[config.mk]
export PLATFORM = ihp-sg13g2
export DESIGN_NAME = hack_loader
export DESIGN_NICKNAME = d
export VERILOG_FILES = /design/src/rtl/hack_loader.sv
export SDC_FILE = /design/constraint.sdc
export NUM_CORES = 1
export LEC_CHECK = 0
export BUFFER_PORTS_ARGS = -buffer_cell sg13g2_buf_4
export CELL_PAD_IN_SITES_DETAIL_PLACEMENT = 1
export CELL_PAD_IN_SITES_GLOBAL_PLACEMENT = 1
export CORE_MARGIN = 35
export CORE_UTILIZATION = 53
export CTS_BUF_LIST = sg13g2_buf_16
export DETAILED_ROUTE_END_ITERATION = 8
export PLACE_DENSITY_LB_ADDON = 0.1
export SLEW_MARGIN = 25
export SYNTH_ARGS = -nofsm -noshare
export SYNTH_HDL_FRONTEND = slang
export SYNTH_SLANG_ARGS = --single-unit
[constraint.sdc]
create_clock -name clk -period 5.44 [get_ports clk]
set_clock_uncertainty 0.2 [all_clocks]
set_input_delay 0 -clock clk [delete_from_list [all_inputs] [get_ports clk]]
set_output_delay 0 -clock clk [all_outputs]
set_load 0.01 [all_outputs]
[src/rtl/hack_loader.sv]
// Byte-stream boot loader: parses a length-prefixed frame of 16-bit words, writes them into
// instruction memory, verifies a 16-bit additive checksum and releases the CPU on success.
module hack_loader #(
    parameter int unsigned MAX_WORDS = 32768
) (
    input  logic        clk,
    input  logic        reset,
    input  logic        start,
    input  logic [7:0]  rx_data,
    input  logic        rx_valid,
    output logic        rx_ready,
    output logic        im_we,
    output logic [15:0] im_addr,
    output logic [15:0] im_wdata,
    output logic        cpu_reset,
    output logic        busy,
    output logic        done,
    output logic        err
);

    typedef enum logic [3:0] {
        StIdle, StLenH, StLenL, StDatH, StDatL, StWr, StSumH, StSumL, StDone, StErr
    } state_e;

    state_e      state_q, state_d;
    logic [15:0] index_q, index_d;
    logic [15:0] sum_q, sum_d;
    logic [15:0] len_q, len_d;
    logic [15:0] addr_q, addr_d;
    logic [15:0] wdata_q, wdata_d;
    logic [7:0]  hi_q, hi_d;
    logic [15:0] rx_word;
    logic        accept;

    // High byte of every big-endian field shares one holding register.
    assign rx_word = {hi_q, rx_data};
    assign accept  = rx_valid && rx_ready;

    always_ff @(posedge clk or posedge reset) begin
        if (reset) begin
            state_q <= StIdle;
            index_q <= '0;
            sum_q   <= '0;
            len_q   <= '0;
            addr_q  <= '0;
            wdata_q <= '0;
            hi_q    <= '0;
        end else begin
            state_q <= state_d;
            index_q <= index_d;
            sum_q   <= sum_d;
            len_q   <= len_d;
            addr_q  <= addr_d;
            wdata_q <= wdata_d;
            hi_q    <= hi_d;
        end
    end

    always_comb begin
        state_d = state_q;
        index_d = index_q;
        sum_d   = sum_q;
        len_d   = len_q;
        addr_d  = addr_q;
        wdata_d = wdata_q;
        hi_d    = hi_q;
        unique case (state_q)
            StIdle, StDone, StErr: begin
                if (start) begin
                    state_d = StLenH;
                    index_d = '0;
                    sum_d   = '0;
                end
            end
            StLenH, StDatH, StSumH: begin
                if (accept) begin
                    hi_d = rx_data;
                    unique case (state_q)
                        StLenH:  state_d = StLenL;
                        StDatH:  state_d = StDatL;
                        default: state_d = StSumL;
                    endcase
                end
            end
            StLenL: begin
                if (accept) begin
                    len_d = rx_word;
                    if (32'(rx_word) > MAX_WORDS) begin
                        state_d = StErr;
                    end else if (rx_word == 16'd0) begin
                        state_d = StSumH;
                    end else begin
                        state_d = StDatH;
                    end
                end
            end
            StDatL: begin
                if (accept) begin
                    // Address and data are latched here so they hold after WR.
                    wdata_d = rx_word;
                    addr_d  = index_q;
                    state_d = StWr;
                end
            end
            StWr: begin
                index_d = index_q + 16'd1;
                sum_d   = sum_q + wdata_q;
                state_d = (index_d == len_q) ? StSumH : StDatH;
            end
            StSumL: begin
                if (accept) begin
                    state_d = (rx_word == sum_q) ? StDone : StErr;
                end
            end
            default: state_d = StIdle;
        endcase
    end

    always_comb begin
        rx_ready  = 1'b0;
        im_we     = 1'b0;
        busy      = 1'b0;
        done      = 1'b0;
        err       = 1'b0;
        cpu_reset = 1'b1;
        unique case (state_q)
            StLenH, StLenL, StDatH, StDatL, StSumH, StSumL: begin
                rx_ready = 1'b1;
                busy     = 1'b1;
            end
            StWr: begin
                im_we = 1'b1;
                busy  = 1'b1;
            end
            StDone: begin
                done      = 1'b1;
                cpu_reset = 1'b0;
            end
            StErr:   err = 1'b1;
            default: ;
        endcase
    end

    assign im_addr  = addr_q;
    assign im_wdata = wdata_q;

endmodule

=== Word-level counts from Yosys, hierarchy flattened ===
Index checks and enable logic that the tools add are counted.

* $add $sub $neg: 2
* $lt $le $gt $ge: 1
* Equal/unequal tests: 16
* Muxes and demuxes: 20
* Reduce and logical (&&, ||, !) cells: 13

{| class="wikitable"
|+ Operators by type and width
! kind !! number
|-
| $pmux 16 s2 || 2
|-
| $eq 16x16->1 || 2
|-
| $mux 4 || 6
|-
| $pmux 4 s6 || 1
|-
| $add 16x1->16 const B || 1
|-
| $add 16x16->16 || 1
|-
| $eq 4x3->1 const B || 4
|-
| $gt 16x16->1 const B || 1
|-
| $logic_not 16->1 || 1
|-
| $mux 16 || 1
|-
| $ne 2x2->1 const B || 5
|-
| $eq 4x2->1 const B || 2
|-
| $eq 4x4->1 const B || 2
|-
| $reduce_and 2->1 || 4
|-
| $mux 1 || 7
|-
| $reduce_or 7->1 || 1
|-
| $mux 3 || 2
|-
| $pmux 3 s2 || 1
|-
| $reduce_or 3->1 || 2
|-
| $reduce_or 6->1 || 1
|-
| $reduce_and 5->1 || 1
|-
| $eq 4x1->1 const B || 1
|-
| $logic_not 4->1 || 1
|-
| $reduce_bool 2->1 || 1
|-
| $logic_and 1x1->1 || 1
|}

* Flip-flop bits (word level): 92
* Output and inout bits: 38
* Logic and storage cells: 59

=== Logic depth before layout (Yosys ltp) ===
Gate-level depths: netlist (run 1).

* Word-level depth: 6
* Depth in mapped cells: 13

=== Least setup slack after synthesis (run 1) ===
Ideal clock, no wire load.

* Path type: flip-flop to flip-flop
* From: reg index_q[1]
* To: reg state_q[0]
* Setup time: 0.122 ns
* Arrival time: 1.500 ns
* Data required time: 5.118 ns
* Setup slack: 3.618 ns
* Cell stages (with the launch flop): 14
* Path buffers: 4
* Clock period less this slack: 1.822 ns
* Cells stage by stage: dfrbpq_1 -> buf_16 -> and3_2 -> buf_8 -> and4_1 -> buf_8 -> and2_2 -> buf_8 -> o21ai_1 -> a22oi_1 -> nand4_1 -> nor3_2 -> o21ai_1 -> mux2_1

* Word-level cells in the longest chain between the ends: 4

{| class="wikitable"
|+ RTL lines
! item !! line !! RTL
|-
| start, declared || 26 || <nowiki>logic [15:0] index_q, index_d;</nowiki>
|-
| start signal, assigned || 50 || <nowiki>index_q <= index_d;</nowiki>
|-
| $add 16x1->16 || 106 || <nowiki>index_d = index_q + 16'd1;</nowiki>
|-
| $eq 16x16->1 || 108 || <nowiki>state_d = (index_d == len_q) ? StSumH : StDatH;</nowiki>
|-
| $mux 3 || 108 ||
|-
| $pmux 4 s6 || 67 || <nowiki>unique case (state_q)</nowiki>
|-
| end signal, assigned || 41 || <nowiki>state_q <= StIdle;</nowiki>
|-
| end signal, assigned || 49 || <nowiki>state_q <= state_d;</nowiki>
|-
| end, declared || 25 || <nowiki>state_e state_q, state_d;</nowiki>
|}

Every way passes these cells.
A chain may end at the register's enable or synchronous reset.

=== Final worst setup path (run 1) ===
* From: reg index_q[2]
* To: reg state_q[0]

The elaborated chain is that of the path after synthesis.

==> impl_metrics.csv, run 1 <==
group,metric,value,unit
floorplanning,die_w,208.3,um
critical_path,crit_path_start,"index_q[2]",
floorplanning,die_area,43370,um2
detailed_routing,metal4_length,316,um
hold_path,worstHoldStart,"im_addr[13]",
detailed_routing,drc,0,
timing,rsz0062_at_grt,"false",
clocking,postCtsResizedCells,0,
detailed_routing,metal3_length,9.623,mm
pwr,finalPower,0.003149,W
detailed_routing,post_drt_wl_per_cell,32.77,um
finish,drive_gt1_frac,0.1241,
critical_path,cp_slowest_stage_delay,260,ps
timing,maxSlewViolCount,0,
yosys,ys_seq_area_frac,0.4449,
detailed_routing,antenna_left,0,
finish,layout_commonest_cell,"dfrbpq_1",
critical_path,r2r_start,"index_q[2]",
timing,worst_slew_pin_slew,493.1,ps
detailed_routing,vias,4568,
clocking,cts_tree,"done",
pwr,peakVddDrop,2104,uV
timing,setup_tns,0,ps
critical_path,worstSetupPathType,"flop to flop",
detailed_routing,drt-pass1-iter-count,4,
place,dpl_worst_slack,3432,ps
critical_path,r2r_end,"state_q[0]",
floorplanning,io_pins,50,
grt,grt_pass1_wl,34.48,mm
floorplanning,coreArea,18230,um2
yosys,synthesis.area,10130,um2
critical_path,end_kind,"flop",
critical_path,timing.critical_path.mode_cell,"o21ai_1",
yosys,syn_nets,616,
critical_path,cpMaxStageDelayCell,"and4_1",
critical_path,cp.arrival,1990,ps
critical_path,r2r_cells,10,
yosys,syn_avg_cell_area,16.77,um2
floorplanning,core.rowCount,35,
place,dp_hpwl,16.29,mm
timing,hold_viol,0,
grt,overflow,0,
yosys,ys_types,37,
clocking,cts_hold_buf,11,
grt,antenna_found_initial,0,
finish,layout_common_cells,"92 x dfrbpq_1, 71 x o21ai_1, 56 x mux2_1, 51 x nand2_1, 49 x buf_4",
timing,setup_violations,0,
timing,post-route-period-util,0.3862,
grt,track_usage,0.06857,
clocking,root_buffer,"buf_16",
grt,grt_max_degree,17,
clocking,postCtsSetupRepairBufs,0,
status,violations,"fanout limit",
timing,max_freq,476.0,MHz
critical_path,worst-path-max-fanout,7,
yosys,postSynthCellCount,604,
critical_path,ff2ff_setup_slack,3340,ps
clocking,clkTransAtPathRegs,30,ps
detailed_routing,drt_wl_total,22.19,mm
critical_path,required,5330,ps
clocking,cts.sinks,92,
clocking,h-tree-depth,4,
timing,timing.slew.headroom,0.8033,
clocking,clock_tree.buffer_depth,2,
detailed_routing,first_iter_violations,257,
critical_path,cp_cell_sequence,"and3_2 > buf_1 > and4_1 > and2_2 > o21ai_1 > a22oi_1 > nand4_1 > nor3_2 > o21ai_1 > mux2_1",
detailed_routing,wl_metal2,12.24,mm
timing,drv_fanout,1,
hold_path,hold_end,"im_addr[13]",
yosys,ys_ff_latch,92,
hold_path,hp-class,"flop to flop",
finish,fill_cells,1142,
finish,fin_nets,687,
finish,antennaDiodeCount,0,
clocking,cts-buffers-inserted,17,
status,status,"finished, violations left",
place,gp_congestion,0.5146,
hold_path,hold_depth,2,
critical_path,critPathLaunchType,"flop",
detailed_routing,post_drt_via_cell_ratio,6.747,
yosys,synthFlopType,"dfrbpq_1",
floorplanning,die_h,208.3,um
floorplanning,n_tap_cell,0,
grt,grt_pass1_vias,4829,
floorplanning,start_util,0.5558,
place,io_buffers,49,
timing,setup_slack,3339,ps
pwr,p_leak,437.1,nW
run,maxCapViolations,0,
timing,period_needed,2101,ps
finish,area_delta_synth_final,13.08,%
yosys,yosysWarnings,1,
pwr,power_density,274.9,nW/um2
clocking,clock_latency,210,ps
==> state kept, by name (all words and copies together) (netlist names) <==
signal / flops
hi_q: 8
im_addr: 16
im_wdata: 16
index_q: 16
len_q: 16
state_q: 4
sum_q: 16
==> power by group <==
group          internal, W  total (W)  switching (W)
Clock             0.000453   0.000664       0.000211
Sequential         0.00127    0.00147       0.000209
Combinational     0.000488    0.00101       0.000524
==> worst max-delay path by stage <==
stage | to | slack, ps
final | state_q[0] | 3340
after global routing | state_q[0] | 3180
after CTS | state_q[0] | 3330
after detailed placement | state_q[0] | 3430
after global placement | state_q[0] | 3500
after floorplan | hi_q[0] | 3440
==> stage by stage <==
step,util,area [um2],instances,hold slack (ps)
CTS,0.6285,11450,677,96.00
finish,0.6285,11450,677,92.86
floorplan,-,10130,604,-70.80
global route,0.6285,11450,677,108.3
detailed placement,0.5751,10480,645,25.02
global placement,0.5751,10480,645,25.39
==> cell families after synthesis <==
| logic type | after synthesis | synth area share |
|---|---|---|
| compound gates | 131 | 0.1282 |
| flops | 92 | 0.4449 |
| xor+xnor | 40 | 0.05732 |
| buf+inv | 78 | 0.08150 |
| simple gates | 206 | 0.1858 |
| mux | 57 | 0.1023 |
==> final cells by class <==
class | count | area, um2 | share of cell area
Clock buffer | 17 | 771.1 | 0.06732
Clock inverter | 4 | 21.77 | 0.001901
Inverter | 23 | 125.2 | 0.01093
Multi-Input combinational cell | 434 | 4797 | 0.4188
Sequential cell | 92 | 4507 | 0.3935
Timing Repair Buffer | 107 | 1232 | 0.1076
==> cell usage after synthesis, drive strengths merged, types with 11 or more instances <==
library cell	number	area, um2
nor2	42	304.8
a21oi	30	283.0
nand3	12	108.9
buf	55	700.4
a22oi	11	119.3
or2	11	105.2
a21o	13	165.1
mux2	57	1036
dfrbpq	92	4507
nor4	13	185.1
nor3	17	161.5
and2	11	103.4
xor2	30	435.5
nand2	53	391.9
o21ai	71	644.1
inv	23	125.2
==> worst max-delay path, delay by kind of cell (launching register included) <==
family | cells | cell delay, ps
simple gates | 5 | 1000
compound gates | 3 | 280
flops | 1 | 240
buf+inv | 1 | 140
mux | 1 | 120
==> per-layer routing <==
layer | up-vias | share of wire | GRT usage
Metal4 | 2 | 0.014 | 0.001018
Metal5 | - | 0.00032 | 0
Metal2 | 2212 | 0.55 | 0.1761
Metal1 | 2303 | - | -
Metal3 | 51 | 0.43 | 0.1047
No activity file was read; power rests on OpenSTA's default activity.
==> inputs of run 2 (changes only) <==
--- a/config.mk
+++ b/config.mk
@@ -9,7 +9,7 @@
 export CELL_PAD_IN_SITES_DETAIL_PLACEMENT = 1
 export CELL_PAD_IN_SITES_GLOBAL_PLACEMENT = 1
 export CORE_MARGIN = 35
-export CORE_UTILIZATION = 53
+export CORE_UTILIZATION = 49
 export CTS_BUF_LIST = sg13g2_buf_16
 export DETAILED_ROUTE_END_ITERATION = 8
 export PLACE_DENSITY_LB_ADDON = 0.1
==> constraint.sdc (replaced) <==
create_clock -name clk -period 2.04 [get_ports clk]
set_clock_uncertainty 0.2 [all_clocks]
set_input_delay 0 -clock clk [delete_from_list [all_inputs] [get_ports clk]]
set_output_delay 0 -clock clk [all_outputs]
set_load 0.01 [all_outputs]
==> run 2 against run 1 <==
The run still ends with fanout limit unresolved; sequential share of layout area down 0.34 points; critical path depth unchanged; highest routed layer unchanged; fmax up 7.2%; sequential cell count unchanged; critical path type unchanged; cell count up 1.8%; clock power rose to 2.7 times the previous value; cell area up 0.87%.
==> impl_metrics.csv, run 2 (synthesis results as in run 1) <==
group,metric,value,unit
grt,antenna_found_initial,0,
timing,timing.slew.headroom,0.8126,
clocking,h-tree-depth,4,
detailed_routing,post_drt_wl_per_cell,31.46,um
critical_path,worst-path-max-fanout,7,
critical_path,cp_cell_sequence,"and3_2 > and3_2 > xor2_1 > a221oi_1 > nor4_2 > nand4_1 > buf_2 > nor3_2 > o21ai_1 > mux2_1",
finish,drive_gt1_frac,0.1321,
critical_path,critPathLaunchType,"flop",
timing,period_needed,1961,ps
critical_path,cp_slowest_stage_delay,240,ps
critical_path,r2r_end,"state_q[0]",
clocking,clkTransAtPathRegs,30,ps
critical_path,ff2ff_setup_slack,80,ps
critical_path,path_buf_inv,1,
pwr,power_density,726.4,nW/um2
floorplanning,io_pins,50,
detailed_routing,drt-pass1-iter-count,4,
timing,post-route-period-util,0.9611,
critical_path,r2r_cells,10,
critical_path,cp_top_family,"simple AND/OR/NAND/NOR gates",
grt,grt_pass1_vias,4903,
critical_path,worstSetupPathType,"flop to flop",
finish,layout_common_cells,"92 x dfrbpq_1, 71 x o21ai_1, 56 x mux2_1, 52 x buf_1, 51 x nand2_1",
pwr,peakVddDrop,19530,uV
place,dpl_cell_area,10570,um2
finish,fin_nets,699,
floorplanning,die_area,45700,um2
critical_path,crit_path_start,"index_q[1]",
clocking,cts.sinks,92,
grt,overflow,0,
timing,setup_violations,0,
floorplanning,die_h,213.8,um
finish,antennaDiodeCount,0,
floorplanning,core.rowCount,37,
critical_path,r2r_start,"index_q[1]",
grt,grt_pass1_wl,34.05,mm
pwr,p_leak,543.4,nW
detailed_routing,wl_metal2,11.60,mm
clocking,clock_latency,220,ps
status,status,"finished, violations left",
timing,hold_viol,0,
critical_path,end_kind,"flop",
timing,worst_slew_pin_slew,469.9,ps
clocking,clock_tree.buffer_depth,2,
place,dp_hpwl,16.61,mm
critical_path,cp.arrival,1870,ps
floorplanning,start_util,0.5047,
detailed_routing,post_drt_via_cell_ratio,6.761,
detailed_routing,metal4_length,498,um
timing,max_freq,510.1,MHz
floorplanning,die_w,213.8,um
detailed_routing,vias,4658,
run,maxCapViolations,0,
timing,setup_tns,0,ps
finish,final_area,11550,um2
grt,track_usage,0.06392,
hold_path,hold_end,"im_addr[13]",
hold_path,hold_depth,2,
clocking,cts-buffers-inserted,17,
grt,grt_max_degree,17,
floorplanning,n_tap_cell,0,
detailed_routing,drt_wl_total,21.68,mm
floorplanning,coreArea,20070,um2
detailed_routing,first_iter_violations,261,
status,violations,"fanout limit",
finish,area_delta_synth_final,14.06,%
critical_path,required,1940,ps
hold_path,hp-class,"flop to flop",
hold_path,worstHoldStart,"im_addr[13]",
detailed_routing,metal3_length,9.541,mm
clocking,cts_tree,"done",
critical_path,cpMaxStageDelayCell,"dfrbpq_1",
detailed_routing,drc,0,
clocking,root_buffer,"buf_16",
place,io_buffers,49,
critical_path,timing.critical_path.mode_cell,"and3_2",
detailed_routing,antenna_left,0,
place,gp_congestion,0.5121,
timing,drv_fanout,1,
timing,maxSlewViolCount,0,
finish,layout_commonest_cell,"dfrbpq_1",
-- run 2: worst max-delay path by stage --
stage,end,slack [ps],cells past startpoint
finish,state_q[0],80,10
detailed placement,state_q[0],80,9
global placement,state_q[2],160,9
global route,sum_q[13],-8,9
floorplan,hi_q[0],40,1
CTS,state_q[0],60,9
-- run 2: area by class of cell --
class                           instances  area [um2]
Fill cell                            1287        8519
Multi-Input combinational cell        434        4797
Sequential cell                        92        4507
Timing Repair Buffer                  119        1332
Clock buffer                           17       771.1
Inverter                               23       125.2
Clock inverter                          4       21.77
-- run 2: timing repair --
item | in CTS | in global routing
hold endpoints to repair | 30 | 0
hold buffers | 11 | 0
setup endpoints to repair | 0 | 3
gates resized for setup | 0 | 0
setup buffers | 0 | 2
-- run 2: worst min-delay path, stage by stage, from the launching register on --
cell and delay (ps):
dfrbpq_1 180, nand2_1 40, o21ai_1 40
-- run 2: stage by stage --
step | hold WS [ps] | power (W) | worst slack (ps) | utilization | instances
after global routing | 130.8 | 0.008848 | -8.263 | 0.5756 | 689
final | 94.91 | 0.008393 | 79.43 | 0.5756 | 689
after floorplan | -70.80 | 0.005770 | 43.94 | - | 604
after global placement | 28.13 | 0.006518 | 160.7 | 0.5263 | 655
after detailed placement | 31.90 | 0.006635 | 79.24 | 0.5263 | 655
after CTS | 98.32 | 0.008438 | 63.06 | 0.5748 | 687
-- run 2: power by group --
group / total, W / switching, W / internal (W)
registers: 0.00392 / 0.000545 / 0.00337
logic: 0.00271 / 0.00138 / 0.00133
clock network: 0.00176 / 0.000555 / 0.00121
total: 0.00839 / 0.00248 / 0.00591
-- run 2: metal layers --
metal | track usage | part of all wire
Metal2 | 0.1595 | 0.54
Metal3 | 0.1020 | 0.44
Metal4 | 0 | 0.023
Metal5 | 0 | 0.0018
==> inputs of run 3 (changes only) <==
--- a/config.mk
+++ b/config.mk
@@ -12,7 +12,7 @@
 export CORE_UTILIZATION = 49
 export CTS_BUF_LIST = sg13g2_buf_16
 export DETAILED_ROUTE_END_ITERATION = 8
-export PLACE_DENSITY_LB_ADDON = 0.1
+export PLACE_DENSITY = 0.8
 export SLEW_MARGIN = 25
 export SYNTH_ARGS = -nofsm -noshare
 export SYNTH_HDL_FRONTEND = slang
==> run 3 against run 2 <==
Fmax is 0.82% higher; total power is 0.63% higher; clock power hardly changed; cell count is 0.29% higher; non-clock buffer count is 2 higher; register-to-register slack better by 20 ps; sequential share of layout area hardly changed; largest power group unchanged; the flow still finishes with violations (fanout limit); die area stayed put; largest cell class unchanged; combinational power is 2% higher; first-iteration DRC count is 20% lower; cell area is 0.25% higher; sequential cell count stayed put.
==> impl_metrics.csv, run 3 (synthesis results as in run 1) <==
group,metric,value,unit
pwr,p_int,0.005925,W
floorplanning,die_area,45700,um2
critical_path,cp.arrival,1840,ps
pwr,pwr-share-clk,0.209,
pwr,finalPower,0.008446,W
finish,instances_no_fill,691,
timing,setup_slack,95.30,ps
critical_path,required,1940,ps
pwr,pwr-share-comb,0.328,
pwr,power_switching,0.002520,W
critical_path,critPathLaunchType,"flop",
floorplanning,core.rowCount,37,
floorplanning,die_h,213.8,um
finish,fill_cells,1305,
finish,area_delta_synth_final,14.35,%
finish,fin_nets,701,
floorplanning,coreArea,20070,um2
critical_path,cp_slowest_stage_delay,220,ps
critical_path,end_kind,"flop",
finish,drive_gt1_frac,0.1389,
clocking,clock_latency,220,ps
critical_path,cpMaxStageDelayCell,"dfrbpq_1",
place,gp_congestion,0.5179,
pwr,peakVddDrop,6976,uV
clocking,h-tree-depth,4,
detailed_routing,post_drt_via_cell_ratio,6.709,
finish,seq_area,4516,um2
clocking,clkTransAtPathRegs,30,ps
timing,post-route-period-util,0.9533,
pwr,power_density,729.2,nW/um2
detailed_routing,vias,4636,
hold_path,hold_depth,2,
critical_path,r2r_cells,11,
clocking,cts_tree,"done",
timing,maxSlewViolCount,0,
floorplanning,die_w,213.8,um
critical_path,r2r_start,"sum_q[3]",
grt,track_usage,0.06438,
detailed_routing,drt-pass1-iter-count,4,
finish,antennaDiodeCount,0,
hold_path,hp-class,"flop to flop",
timing,hold_viol,0,
floorplanning,start_util,0.5047,
critical_path,ff2ff_setup_slack,100,ps
detailed_routing,antenna_left,0,
finish,layout_commonest_cell,"dfrbpq_1",
timing,setup_violations,0,
place,dpl_worst_slack,80.41,ps
critical_path,worst-path-max-fanout,4,
detailed_routing,wl_metal2,12.03,mm
run,maxCapViolations,0,
detailed_routing,first_iter_violations,208,
status,status,"finished, violations left",
finish,layout_common_cells,"87 x dfrbpq_1, 71 x o21ai_1, 56 x mux2_1, 55 x buf_1, 51 x nand2_1",
detailed_routing,post_drt_wl_per_cell,32.09,um
critical_path,worstSetupPathType,"flop to flop",
critical_path,r2r_end,"sum_q[13]",
detailed_routing,metal3_length,9.463,mm
status,violations,"fanout limit",
floorplanning,io_pins,50,
clocking,cts.sinks,92,
clocking,clock_tree.buffer_depth,2,
timing,worst_slew_pin_slew,536.1,ps
grt,grt_max_degree,17,
hold_path,hold_end,"im_addr[13]",
critical_path,cp_cell_sequence,"inv_1 > a221oi_1 > a21o_1 > a221oi_1 > buf_1 > o21ai_1 > buf_1 > nand2_2 > xnor2_1 > o21ai_1 > a21o_1",
timing,timing.slew.headroom,0.7862,
hold_path,worstHoldStart,"im_addr[13]",
grt,antenna_found_initial,0,
clocking,cts-buffers-inserted,17,
grt,overflow,0,
place,dp_hpwl,16.84,mm
timing,setup_tns,0,ps
detailed_routing,drc,0,
grt,grt_pass1_vias,4826,
pwr,p_leak,535.8,nW
pwr,swShare,0.2984,
timing,drv_fanout,1,
timing,max_freq,514.2,MHz
place,dp_cells,656,
floorplanning,n_tap_cell,0,
grt,grt_pass1_wl,34.28,mm
detailed_routing,drt_wl_total,22.18,mm
detailed_routing,metal4_length,686,um
pwr,pwr-share-seq,0.464,
clocking,root_buffer,"buf_16",
place,io_buffers,49,
timing,period_needed,1945,ps
finish,multi_input_area,4799,um2
run 3: cell types whose count changed in the layout (fill, tap and decap cells not counted), sizes merged:
cell and change:
buf +2
run 3: worst max-delay path, delay by kind of cell, from the launching register on:
kind,cells,cell delay [ps]
AND/OR/NAND/NOR,1,70
XOR/XNOR,1,120
AO/OA/AOI/OAI,6,860
buffers and inverters,3,360
flip-flops,1,220
run 3: layout make-up:
type	count	area share
Sequential cell	92	0.3899
Inverter	23	0.01081
Clock inverter	4	0.001880
Multi-Input combinational cell	434	0.4143
Timing Repair Buffer	121	0.1165
Clock buffer	17	0.06657
run 3: worst max-delay path by stage:
stage,start,end
after floorplan,reset,hi_q[0]
after global placement,index_q[9],state_q[0]
after detailed placement,im_wdata[5],sum_q[15]
after CTS,sum_q[5],sum_q[15]
after global routing,index_q[2],state_q[2]
final,sum_q[3],sum_q[13]
run 3: per-layer routing:
| layer | global-route usage | part of all wire | up-vias |
|---|---|---|---|
| Metal5 | 0 | 0 | - |
| Metal4 | 0.0005725 | 0.031 | 0 |
| Metal3 | 0.09669 | 0.43 | 100 |
| Metal2 | 0.1677 | 0.54 | 2207 |
| Metal1 | - | - | 2329 |
run 3: timing repair:
action | CTS | global route
setup buffers | 0 | 3
endpoints found under the hold margin | 29 | 0
hold buffers | 11 | 0
setup endpoints to repair | 0 | 4
resized for setup | 0 | 6
run 3: per-stage QoR:
step / hold slack [ps] / instance area [um2] / utilization
2_1_floorplan: -70.80 / 10130 / -
3_3_place_gp: 24.67 / 10580 / 0.5269
3_5_place_dp: 28.16 / 10580 / 0.5269
4_1_cts: 105.2 / 11550 / 0.5753
5_1_grt: 130.8 / 11580 / 0.5771
6_report: 98.61 / 11580 / 0.5771
run 3: power by group through the flow:
stage	clock, W	sequential (W)	combinational, W
after floorplan	0	0.00373	0.00204
after global placement	0	0.00389	0.00262
after detailed placement	0	0.00392	0.00274
after CTS	0.00178	0.00391	0.00279
after global routing	0.00184	0.00399	0.00306
final	0.00176	0.00392	0.00277
